File: config.mk
export PLATFORM = ihp-sg13g2
export DESIGN_NAME = nios2_rdctrl_seq
export DESIGN_NICKNAME = d
export VERILOG_FILES = /design/src/rtl/nios2_rdctrl_seq.sv
export SDC_FILE = /design/constraint.sdc
export NUM_CORES = 1
export LEC_CHECK = 0
export ABC_CLOCK_PERIOD_IN_PS = 1200
export BUFFER_PORTS_ARGS = -buffer_cell sg13g2_buf_1
export CORE_ASPECT_RATIO = 0.6
export CORE_MARGIN = 25
export CORE_UTILIZATION = 50
export CTS_CLUSTER_DIAMETER = 30
export DETAILED_ROUTE_END_ITERATION = 8
export PLACE_DENSITY_LB_ADDON = 0.3
export SLEW_MARGIN = 20
export SYNTH_ARGS = -nofsm -noshare
export SYNTH_HDL_FRONTEND = slang
export SYNTH_SLANG_ARGS = --single-unit
export TNS_END_PERCENT = 20
File: constraint.sdc
create_clock -name clk -period 1.2 [get_ports clk]
set_input_delay 0.18 -clock clk [delete_from_list [all_inputs] [get_ports clk]]
set_output_delay 0.18 -clock clk [all_outputs]
set_load 0.01 [all_outputs]
File: src/rtl/nios2_rdctrl_seq.sv
// Avalon-MM programmable read sequencer for the audio sample FIFO.
// Issues one FIFO read per sample tick, captures the sample, counts down and interrupts on completion.
module nios2_rdctrl_seq #(
    parameter int DW = 16,
    parameter int CW = 16
) (
    input  logic          clk,
    input  logic          reset_n,
    input  logic [2:0]    address,
    input  logic          chipselect,
    input  logic          write_n,
    input  logic [31:0]   writedata,
    output logic [31:0]   readdata,
    output logic          irq,
    input  logic          sample_tick,
    input  logic          fifo_empty,
    output logic          fifo_rd,
    input  logic [DW-1:0] fifo_rdata
);

    localparam logic [1:0] S_IDLE    = 2'd0;
    localparam logic [1:0] S_WAIT    = 2'd1;
    localparam logic [1:0] S_READ    = 2'd2;
    localparam logic [1:0] S_CAPTURE = 2'd3;

    logic [1:0]    r_state;
    logic [1:0]    w_state_nxt;
    logic          r_run;
    logic          r_cont;
    logic          r_irq_en;
    logic [CW-1:0] r_count;
    logic [CW-1:0] r_remaining;
    logic          r_done;
    logic          r_underrun;
    logic [DW-1:0] r_last;
    logic [15:0]   r_urcnt;
    logic          r_fifo_rd;
    logic          r_irq;

    logic w_wr;
    logic w_wr_ctrl;
    logic w_wr_count;
    logic w_wr_stat;
    logic w_abort;
    logic w_busy;
    logic w_start;
    logic w_last_smp;
    logic w_done_set;
    logic w_ur_set;

    assign w_wr       = chipselect & ~write_n;
    assign w_wr_ctrl  = w_wr & (address == 3'd0);
    assign w_wr_count = w_wr & (address == 3'd1);
    assign w_wr_stat  = w_wr & (address == 3'd2);
    assign w_abort    = w_wr_ctrl & ~writedata[0];
    assign w_busy     = (r_state != S_IDLE);
    assign w_start    = (r_state == S_IDLE) & w_wr_ctrl & writedata[0] & (r_count != '0);
    assign w_last_smp = (r_remaining == CW'(1));

    // An abort seen during READ has already cleared r_run, so CAPTURE exits on either.
    assign w_done_set = ((r_state == S_IDLE) & w_wr_ctrl & writedata[0] & (r_count == '0)) |
                        ((r_state == S_CAPTURE) & w_last_smp & ~r_cont & r_run & ~w_abort);
    assign w_ur_set   = (r_state == S_WAIT) & ~w_abort & sample_tick & fifo_empty;

    always_comb begin
        w_state_nxt = r_state;
        case (r_state)
            S_IDLE:    if (w_start) w_state_nxt = S_WAIT;
            S_WAIT: begin
                if (w_abort)
                    w_state_nxt = S_IDLE;
                else if (sample_tick & ~fifo_empty)
                    w_state_nxt = S_READ;
            end
            S_READ:    w_state_nxt = S_CAPTURE;
            S_CAPTURE: begin
                if (w_abort | ~r_run | (w_last_smp & ~r_cont))
                    w_state_nxt = S_IDLE;
                else
                    w_state_nxt = S_WAIT;
            end
            default:   w_state_nxt = S_IDLE;
        endcase
    end

    always_ff @(posedge clk or negedge reset_n) begin
        if (!reset_n) begin
            r_state   <= S_IDLE;
            r_fifo_rd <= 1'b0;
            r_irq     <= 1'b0;
        end else begin
            r_state   <= w_state_nxt;
            r_fifo_rd <= (w_state_nxt == S_READ);
            r_irq     <= r_irq_en & (r_done | r_underrun);
        end
    end

    always_ff @(posedge clk or negedge reset_n) begin
        if (!reset_n) begin
            r_run    <= 1'b0;
            r_cont   <= 1'b0;
            r_irq_en <= 1'b0;
            r_count  <= '0;
        end else begin
            if (w_wr_ctrl) begin
                r_cont   <= writedata[1];
                r_irq_en <= writedata[2];
            end
            // While busy a run=1 write never restarts; it can only keep or drop run.
            if ((r_state == S_CAPTURE) && (w_state_nxt == S_IDLE))
                r_run <= 1'b0;
            else if (w_wr_ctrl)
                r_run <= (r_state == S_IDLE) ? w_start : (r_run & writedata[0]);
            if (w_wr_count)
                r_count <= writedata[CW-1:0];
        end
    end

    always_ff @(posedge clk or negedge reset_n) begin
        if (!reset_n) begin
            r_remaining <= '0;
            r_last      <= '0;
            r_urcnt     <= '0;
            r_done      <= 1'b0;
            r_underrun  <= 1'b0;
        end else begin
            if (w_start)
                r_remaining <= r_count;
            else if (r_state == S_CAPTURE)
                r_remaining <= (w_last_smp && (w_state_nxt == S_WAIT)) ? r_count
                                                                         : r_remaining - CW'(1);
            if (r_state == S_CAPTURE)
                r_last <= fifo_rdata;
            if (w_start)
                r_urcnt <= '0;
            else if (w_ur_set && (r_urcnt != 16'hFFFF))
                r_urcnt <= r_urcnt + 16'd1;
            // Hardware set beats a same-cycle write-1-to-clear.
            r_done     <= w_done_set | (r_done & ~(w_wr_stat & writedata[1]));
            r_underrun <= w_ur_set | (r_underrun & ~(w_wr_stat & writedata[2]));
        end
    end

    always_comb begin
        readdata = '0;
        case (address)
            3'd0: readdata[2:0] = {r_irq_en, r_cont, r_run};
            3'd1: readdata[CW-1:0] = r_count;
            3'd2: begin
                readdata[2:0]       = {r_underrun, r_done, w_busy};
                readdata[16+CW-1:16] = r_remaining;
            end
            3'd3: readdata[DW-1:0] = r_last;
            3'd4: readdata[15:0] = r_urcnt;
            default: ;
        endcase
    end

    assign fifo_rd = r_fifo_rd;
    assign irq     = r_irq;

endmodule

==> results.py, run 1 <==
metrics = {
    "floorplanning": {
        "nWellTaps": 0,
        "rows": 24,
        "ios": 91,
        "coreArea_um2": 14200,
        "die_x_um": 208,
        "start_util_pct": 52.5,
        "die_area_um2": 30100,
        "die_h_um": 145,
    },
    "routing": {
        "via_per_inst": 6.18,
        "initialDrtViolationCount": 322,
        "metal4_length_um": 689,
        "routedWlPerCell_um": 28.6,
        "drtPass1Iterations": 4,
        "wl_um": 18400,
        "antenna_left": 0,
        "vias": 3965,
        "drc_errors": 0,
        "wl_metal3_um": 8180,
        "wl_metal2_um": 9430,
    },
    "grt": {
        "grt_pass1_wl_um": 27700,
        "top_usage_layer": "Metal2",
        "grt_start_max_net_pins": 17,
        "overflow": 0,
        "use_metal4_pct": 0.0144,
        "grt_pass1_vias": 4044,
        "use_metal3_pct": 13.5,
        "gr-usage-metal2_pct": 19.5,
        "track_usage_pct": 8.13,
        "antenna_found_initial": 0,
    },
    "synthesis": {
        "syn_avg_cell_area_um2": 17.3,
        "syn_inst": 432,
        "synth-simple-area-share_pct": 21.0,
        "synth.area.mux_share_pct": 9.95,
        "syn_area_um2": 7480,
        "synth.top_cell.area_share_pct": 47.8,
        "yosysWarnings": 1,
        "synth_xor_area_share_pct": 0.583,
        "synth-seq-cells": 73,
        "synthDistinctLibCells": 32,
        "mappedNetlistNets": 489,
        "synth_compound_area_share_pct": 13.7,
        "synth_flop_cell": "dfrbpq_1",
        "ys_seq_area_share_pct": 47.8,
        "ys_top_cells_by_area": "dfrbpq_1 48%, mux2_1 10%, o21ai_1 4.9%",
        "synth_comb_area_leader": "simple AND/OR/NAND/NOR gates",
        "synth_area_leader_cell": "dfrbpq_1",
    },
    "finish": {
        "areaGrowthSynthToFinish_pct": 32.0,
        "fill_cells": 650,
        "layout-drive-gt1-share_pct": 14.6,
        "fin_area_um2": 9870,
        "nNetsFinal": 686,
        "antenna_cells": 0,
        "final_cell_mix": "166 x buf_1, 68 x dfrbpq_1, 41 x mux2_1",
        "final_common_cell": "buf_1",
    },
    "sta": {
        "rsz0062_at_grt": "true",
        "worstMarginPinSlew_ns": 0.334,
        "min_period_ns": 1.27,
        "min_period_over_period_pct": 106,
        "setup_violations": 24,
        "clock_skew_ns": 0.00489,
        "setup_tns_ns": -1.04,
        "final-hold-violation-count": 0,
        "setup_ws_ns": -0.0670,
        "final_max_slew_viol_count": 0,
        "drv_fanout": 1,
        "relSlewSlack_pct": 86.7,
        "fmax_mhz": 789,
    },
    "worst_setup_path": {
        "worstPathArrival_ns": 1.44,
        "startpoint_type": "register",
        "r2r-end": "r_remaining[15]",
        "criticalPathCategory": "register to register",
        "reg2reg_slack_ns": -0.07,
        "rr_worst_depth": 6,
        "r2r_start": "r_remaining[10]",
        "worstPathRequired_ns": 1.38,
        "cp-end-kind": "register",
        "crit_path_max_fanout": 7,
    },
    "min_path": {
        "worstHoldEndpoint": "r_last[15]",
        "worstHoldStart": "fifo_rdata[15]",
        "hold_path_depth": 2,
        "worstHoldPathType": "input pin to register",
    },
    "clock_tree": {
        "cts_tree": "done",
        "cts_root_buffer": "buf_8",
        "clk_pin_slew_ns": 0.03,
        "htree_levels": 4,
        "insertion_delay_ns": 0.29,
        "clockBufferDepth": 2,
        "cts.sinks": 73,
        "cts-buffers-inserted": 17,
    },
    "placement": {
        "dp_hpwl_um": 14300,
        "place_area_um2": 8760,
        "gp_congestion": 0.522,
        "port_buffers": 74,
    },
    "status": {
        "status": "finished with violations",
        "violations": "fanout limit, setup timing",
    },
    "pwr": {
        "ir_drop_mv": 37.1,
        "p_leak_nw": 350,
        "powerDensity_nw_per_um2": 1010,
    },
    "run": {
        "cap_violations": 0,
    },
}
==> how the worst max path moves through the flow <==
stage,end,depth (start not counted),from
2_1_floorplan,r_remaining[13],8,r_remaining[8]
3_3_place_gp,r_urcnt[12],7,write_n
3_5_place_dp,r_urcnt[15],7,r_count[4]
4_1_cts,r_remaining[9],6,r_remaining[8]
5_1_grt,r_remaining[12],6,r_remaining[10]
6_report,r_remaining[15],6,r_remaining[10]
==> worst max-delay path: stages (launching register included) <==
cell and delay (ns):
dfrbpq_1 0.17, or4_1 0.22, nand3b_1 0.12, or4_1 0.21, o21ai_1 0.15, buf_4 0.16, a21o_1 0.11
==> synthesized netlist by cell type (3+ instances only) <==
library cell  instances
a221oi_1              7
and2_1               19
inv_1                20
nor2_1               22
nor3_1                8
buf_4                 4
or2_1                10
nand3_1              14
and3_1                3
mux2_1               41
nand2_1              25
a21oi_1               8
nand3b_1              5
or4_1                 6
nor2b_1               6
or3_1                 6
nand4_1              13
nor4_1               14
buf_1                20
dfrbpq_1             73
a22oi_1              18
o21ai_1              40
nand2b_1              8
buf_2                 7
a21o_1               23
==> layout make-up <==
type | count | area (µm²) | share of cell area, %
multi-input combinational | 304 | 3480 | 35.3
clock buffer | 25 | 807 | 8.18
timing repair buffer | 213 | 1850 | 18.8
inverter | 20 | 109 | 1.10
clock inverter | 7 | 38.1 | 0.386
sequential | 73 | 3590 | 36.3
==> cell families after synthesis <==
| group | Yosys count |
|---|---|
| compound gates | 96 |
| xor+xnor | 3 |
| buf+inv | 55 |
| flops | 73 |
| mux | 41 |
| simple gates | 164 |
==> state kept, by name, summed over array words and instances, names as in the netlist, 2 cells and up <==
| register | flops |
|---|---|
| r_remaining | 16 |
| r_urcnt | 16 |
| r_last | 16 |
| r_count | 16 |
| r_state | 2 |
==> layer usage <==
layer	part of all wire (%)	vias to the layer above
Metal2	51	1788
Metal4	3.7	13
Metal1	-	2030
Metal3	45	134
Metal5	0.42	-
==> through the flow <==
step	total power, mW	utilization, %	worst slack, ns	cells	hold slack [ns]
floorplan	6.04	-	-0.0866	432	0.264
global placement	6.77	61.4	-0.0483	600	0.297
detailed placement	6.88	61.5	-0.0796	601	0.300
CTS	9.89	68.2	-0.0641	641	0.0573
global route	10.4	69.3	-0.154	642	0.0560
finish	9.96	69.3	-0.0670	642	0.0737
==> timing repair <==
action                     in CTS  in global routing
gates resized for setup        14                 33
setup buffers                   9                  3
hold buffers                    0                  0
setup endpoints to repair      44                 63
pin swaps                       5                 10
==> power breakdown <==
group,total [mW],internal (mW),switching [mW]
clock,2.96,2.08,0.876
combinational,2.11,1.02,1.08
sequential,4.90,4.51,0.389
total,9.96,7.62,2.35
Power figures use the tool's default switching activity.
==> run 2: changes to the inputs <==
Settings changed: ABC_CLOCK_PERIOD_IN_PS 1200 to unset, CORE_UTILIZATION 50 to 55.
Clock period 1.2 ns to 1.3 ns, I/O delays scaled along.
==> run 2 against run 1 <==
Net effect: the run still ends with fanout limit, setup timing unresolved; routed wire length shrank 6.8%; critical path depth grew 3; sequential share of layout area rose by 1.6 points; fmax shrank 7.6%; clock skew up 0.0020 ns; register-to-register slack is essentially flat; clock power decreased by 11%; cell area decreased by 4.2%; worst hold slack better by 0.016 ns; via count is 2.4% lower; non-clock buffer count is 21 lower.
==> results.py, run 2 (synthesis results as in run 1) <==
metrics = {
    "status": {
        "status": "finished with violations",
        "violations": "fanout limit, setup timing",
    },
    "grt": {
        "grt_start_max_net_pins": 17,
        "overflow": 0,
        "track_usage_pct": 8.06,
        "grt_pass1_wl_um": 25700,
        "antenna_found_initial": 0,
        "grt_pass1_vias": 3875,
    },
    "floorplanning": {
        "rows": 23,
        "start_util_pct": 57.4,
        "die_area_um2": 28100,
        "ios": 91,
        "die_h_um": 140,
        "nWellTaps": 0,
        "coreArea_um2": 13000,
        "die_x_um": 201,
    },
    "sta": {
        "min_period_over_period_pct": 105,
        "setup_ws_ns": -0.0707,
        "relSlewSlack_pct": 87.4,
        "clock_skew_ns": 0.00691,
        "final_max_slew_viol_count": 0,
        "fmax_mhz": 730,
        "setup_violations": 19,
        "rsz0062_at_grt": "true",
        "worstMarginPinSlew_ns": 0.317,
        "min_period_ns": 1.37,
        "drv_fanout": 1,
        "final-hold-violation-count": 0,
    },
    "clock_tree": {
        "insertion_delay_ns": 0.30,
        "cts.sinks": 73,
        "postCtsHoldBufs": 0,
        "htree_levels": 4,
        "clk_pin_slew_ns": 0.03,
        "cts-buffers-inserted": 17,
        "cts_root_buffer": "buf_8",
        "cts_tree": "done",
        "clockBufferDepth": 2,
    },
    "finish": {
        "fin_cells": 613,
        "antenna_cells": 0,
        "postLayoutCoreUtil_pct": 72.6,
        "final_cell_mix": "163 x buf_1, 69 x dfrbpq_1, 41 x mux2_1",
        "layout-drive-gt1-share_pct": 10.9,
        "nNetsFinal": 665,
        "areaGrowthSynthToFinish_pct": 26.5,
        "fill_cells": 575,
        "final_common_cell": "buf_1",
    },
    "routing": {
        "routedWlPerCell_um": 27.9,
        "wl_metal3_um": 7750,
        "antenna_left": 0,
        "drtPass1Iterations": 4,
        "initialDrtViolationCount": 259,
        "wl_metal2_um": 8990,
        "metal4_length_um": 374,
        "vias": 3871,
        "drc_errors": 0,
        "wl_um": 17100,
        "via_per_inst": 6.31,
    },
    "worst_setup_path": {
        "criticalPathCategory": "register to register",
        "crit_chain": "nor4_2 > buf_2 > nand4_1 > buf_2 > buf_2 > nand3_1 > o21ai_1 > buf_2 > a21o_1",
        "cpPeakStageDelay_ns": 0.18,
        "r2r-end": "r_remaining[7]",
        "reg2reg_slack_ns": -0.07,
        "startpoint_type": "register",
        "worstPathArrival_ns": 1.55,
        "critical_path.startpoint": "r_count[5]",
        "crit_path_max_fanout": 8,
        "slowest_stage": "dfrbpq_1",
        "worstPathRequired_ns": 1.48,
        "crit_top_cell": "buf_2",
        "rr_worst_depth": 9,
        "r2r_start": "r_count[5]",
        "cp-end-kind": "register",
    },
    "pwr": {
        "p_leak_nw": 292,
        "powerDensity_nw_per_um2": 948,
        "ir_drop_mv": 16.2,
    },
    "placement": {
        "dp_hpwl_um": 13300,
        "port_buffers": 74,
        "gp_congestion": 0.524,
        "place_inst": 581,
    },
    "min_path": {
        "hold_path_depth": 2,
        "worstHoldEndpoint": "r_count[5]",
        "worstHoldStart": "writedata[5]",
        "worstHoldPathType": "input pin to register",
    },
    "run": {
        "cap_violations": 0,
    },
}
-- run 2: cell count changes in the layout (fill, tap and decap cells not counted), sizes merged --
cell	change
buf	-29
-- run 2: metal layers --
metal   share of wire [%]  up-vias  GRT usage [%]
Metal5              0.093        -              0
Metal1                  -     1966              -
Metal2                 52     1794           19.7
Metal4                2.2        4         0.0317
Metal3                 45      107           13.2
-- run 2: area by class of cell --
cell class	instances	area, µm²	share of cell area (%)
flip-flops and latches	73	3580	37.9
multi-input cells	304	3460	36.6
repair buffers	192	1520	16.0
clock buffers	17	749	7.92
inverters	20	111	1.17
clock inverters	7	38.1	0.403
-- run 2: through the flow --
stage / hold WS (ns) / total power, mW / setup WS [ns] / setup TNS (ns) / cell area (µm²)
after floorplan: 0.264 / 5.57 / 0.00855 / 0 / 7480
after global placement: 0.284 / 6.17 / -0.0451 / -0.255 / 8490
after detailed placement: 0.288 / 6.25 / -0.0583 / -0.365 / 8490
after CTS: 0.0683 / 8.92 / -0.00906 / -0.0464 / 9350
after global routing: 0.0703 / 9.32 / -0.161 / -2.95 / 9460
final: 0.0897 / 8.96 / -0.0707 / -0.862 / 9460
-- run 2: where the power goes --
| group | internal [mW] | switching (mW) | total, mW |
|---|---|---|---|
| sequential | 4.16 | 0.375 | 4.54 |
| combinational | 0.873 | 0.933 | 1.81 |
| clock | 1.85 | 0.767 | 2.62 |
-- run 2: worst max path at each step --
stage          slack [ns]         endpoint  depth (start not counted)
4_1_cts            -0.009  r_remaining[14]                          8
5_1_grt             -0.16   r_remaining[7]                          9
2_1_floorplan       0.009  r_remaining[13]                          8
3_3_place_gp        -0.05  r_remaining[13]                          6
3_5_place_dp        -0.06       r_urcnt[8]                          7
6_report            -0.07   r_remaining[7]                          9
-- run 2: repair_timing --
item                       CTS  global route
pin swaps                   12            10
setup endpoints to repair   38            62
resized for setup            7            22
cloned                       0             0
setup buffers                7             2
-- run 2: critical path, delay by kind of cell (launching register included) --
kind,cells,cell delay (ns)
AOI/OAI and AO/OA,2,0.23
buffers and inverters,4,0.47
DFF,1,0.18
and+or+nand+nor,3,0.37
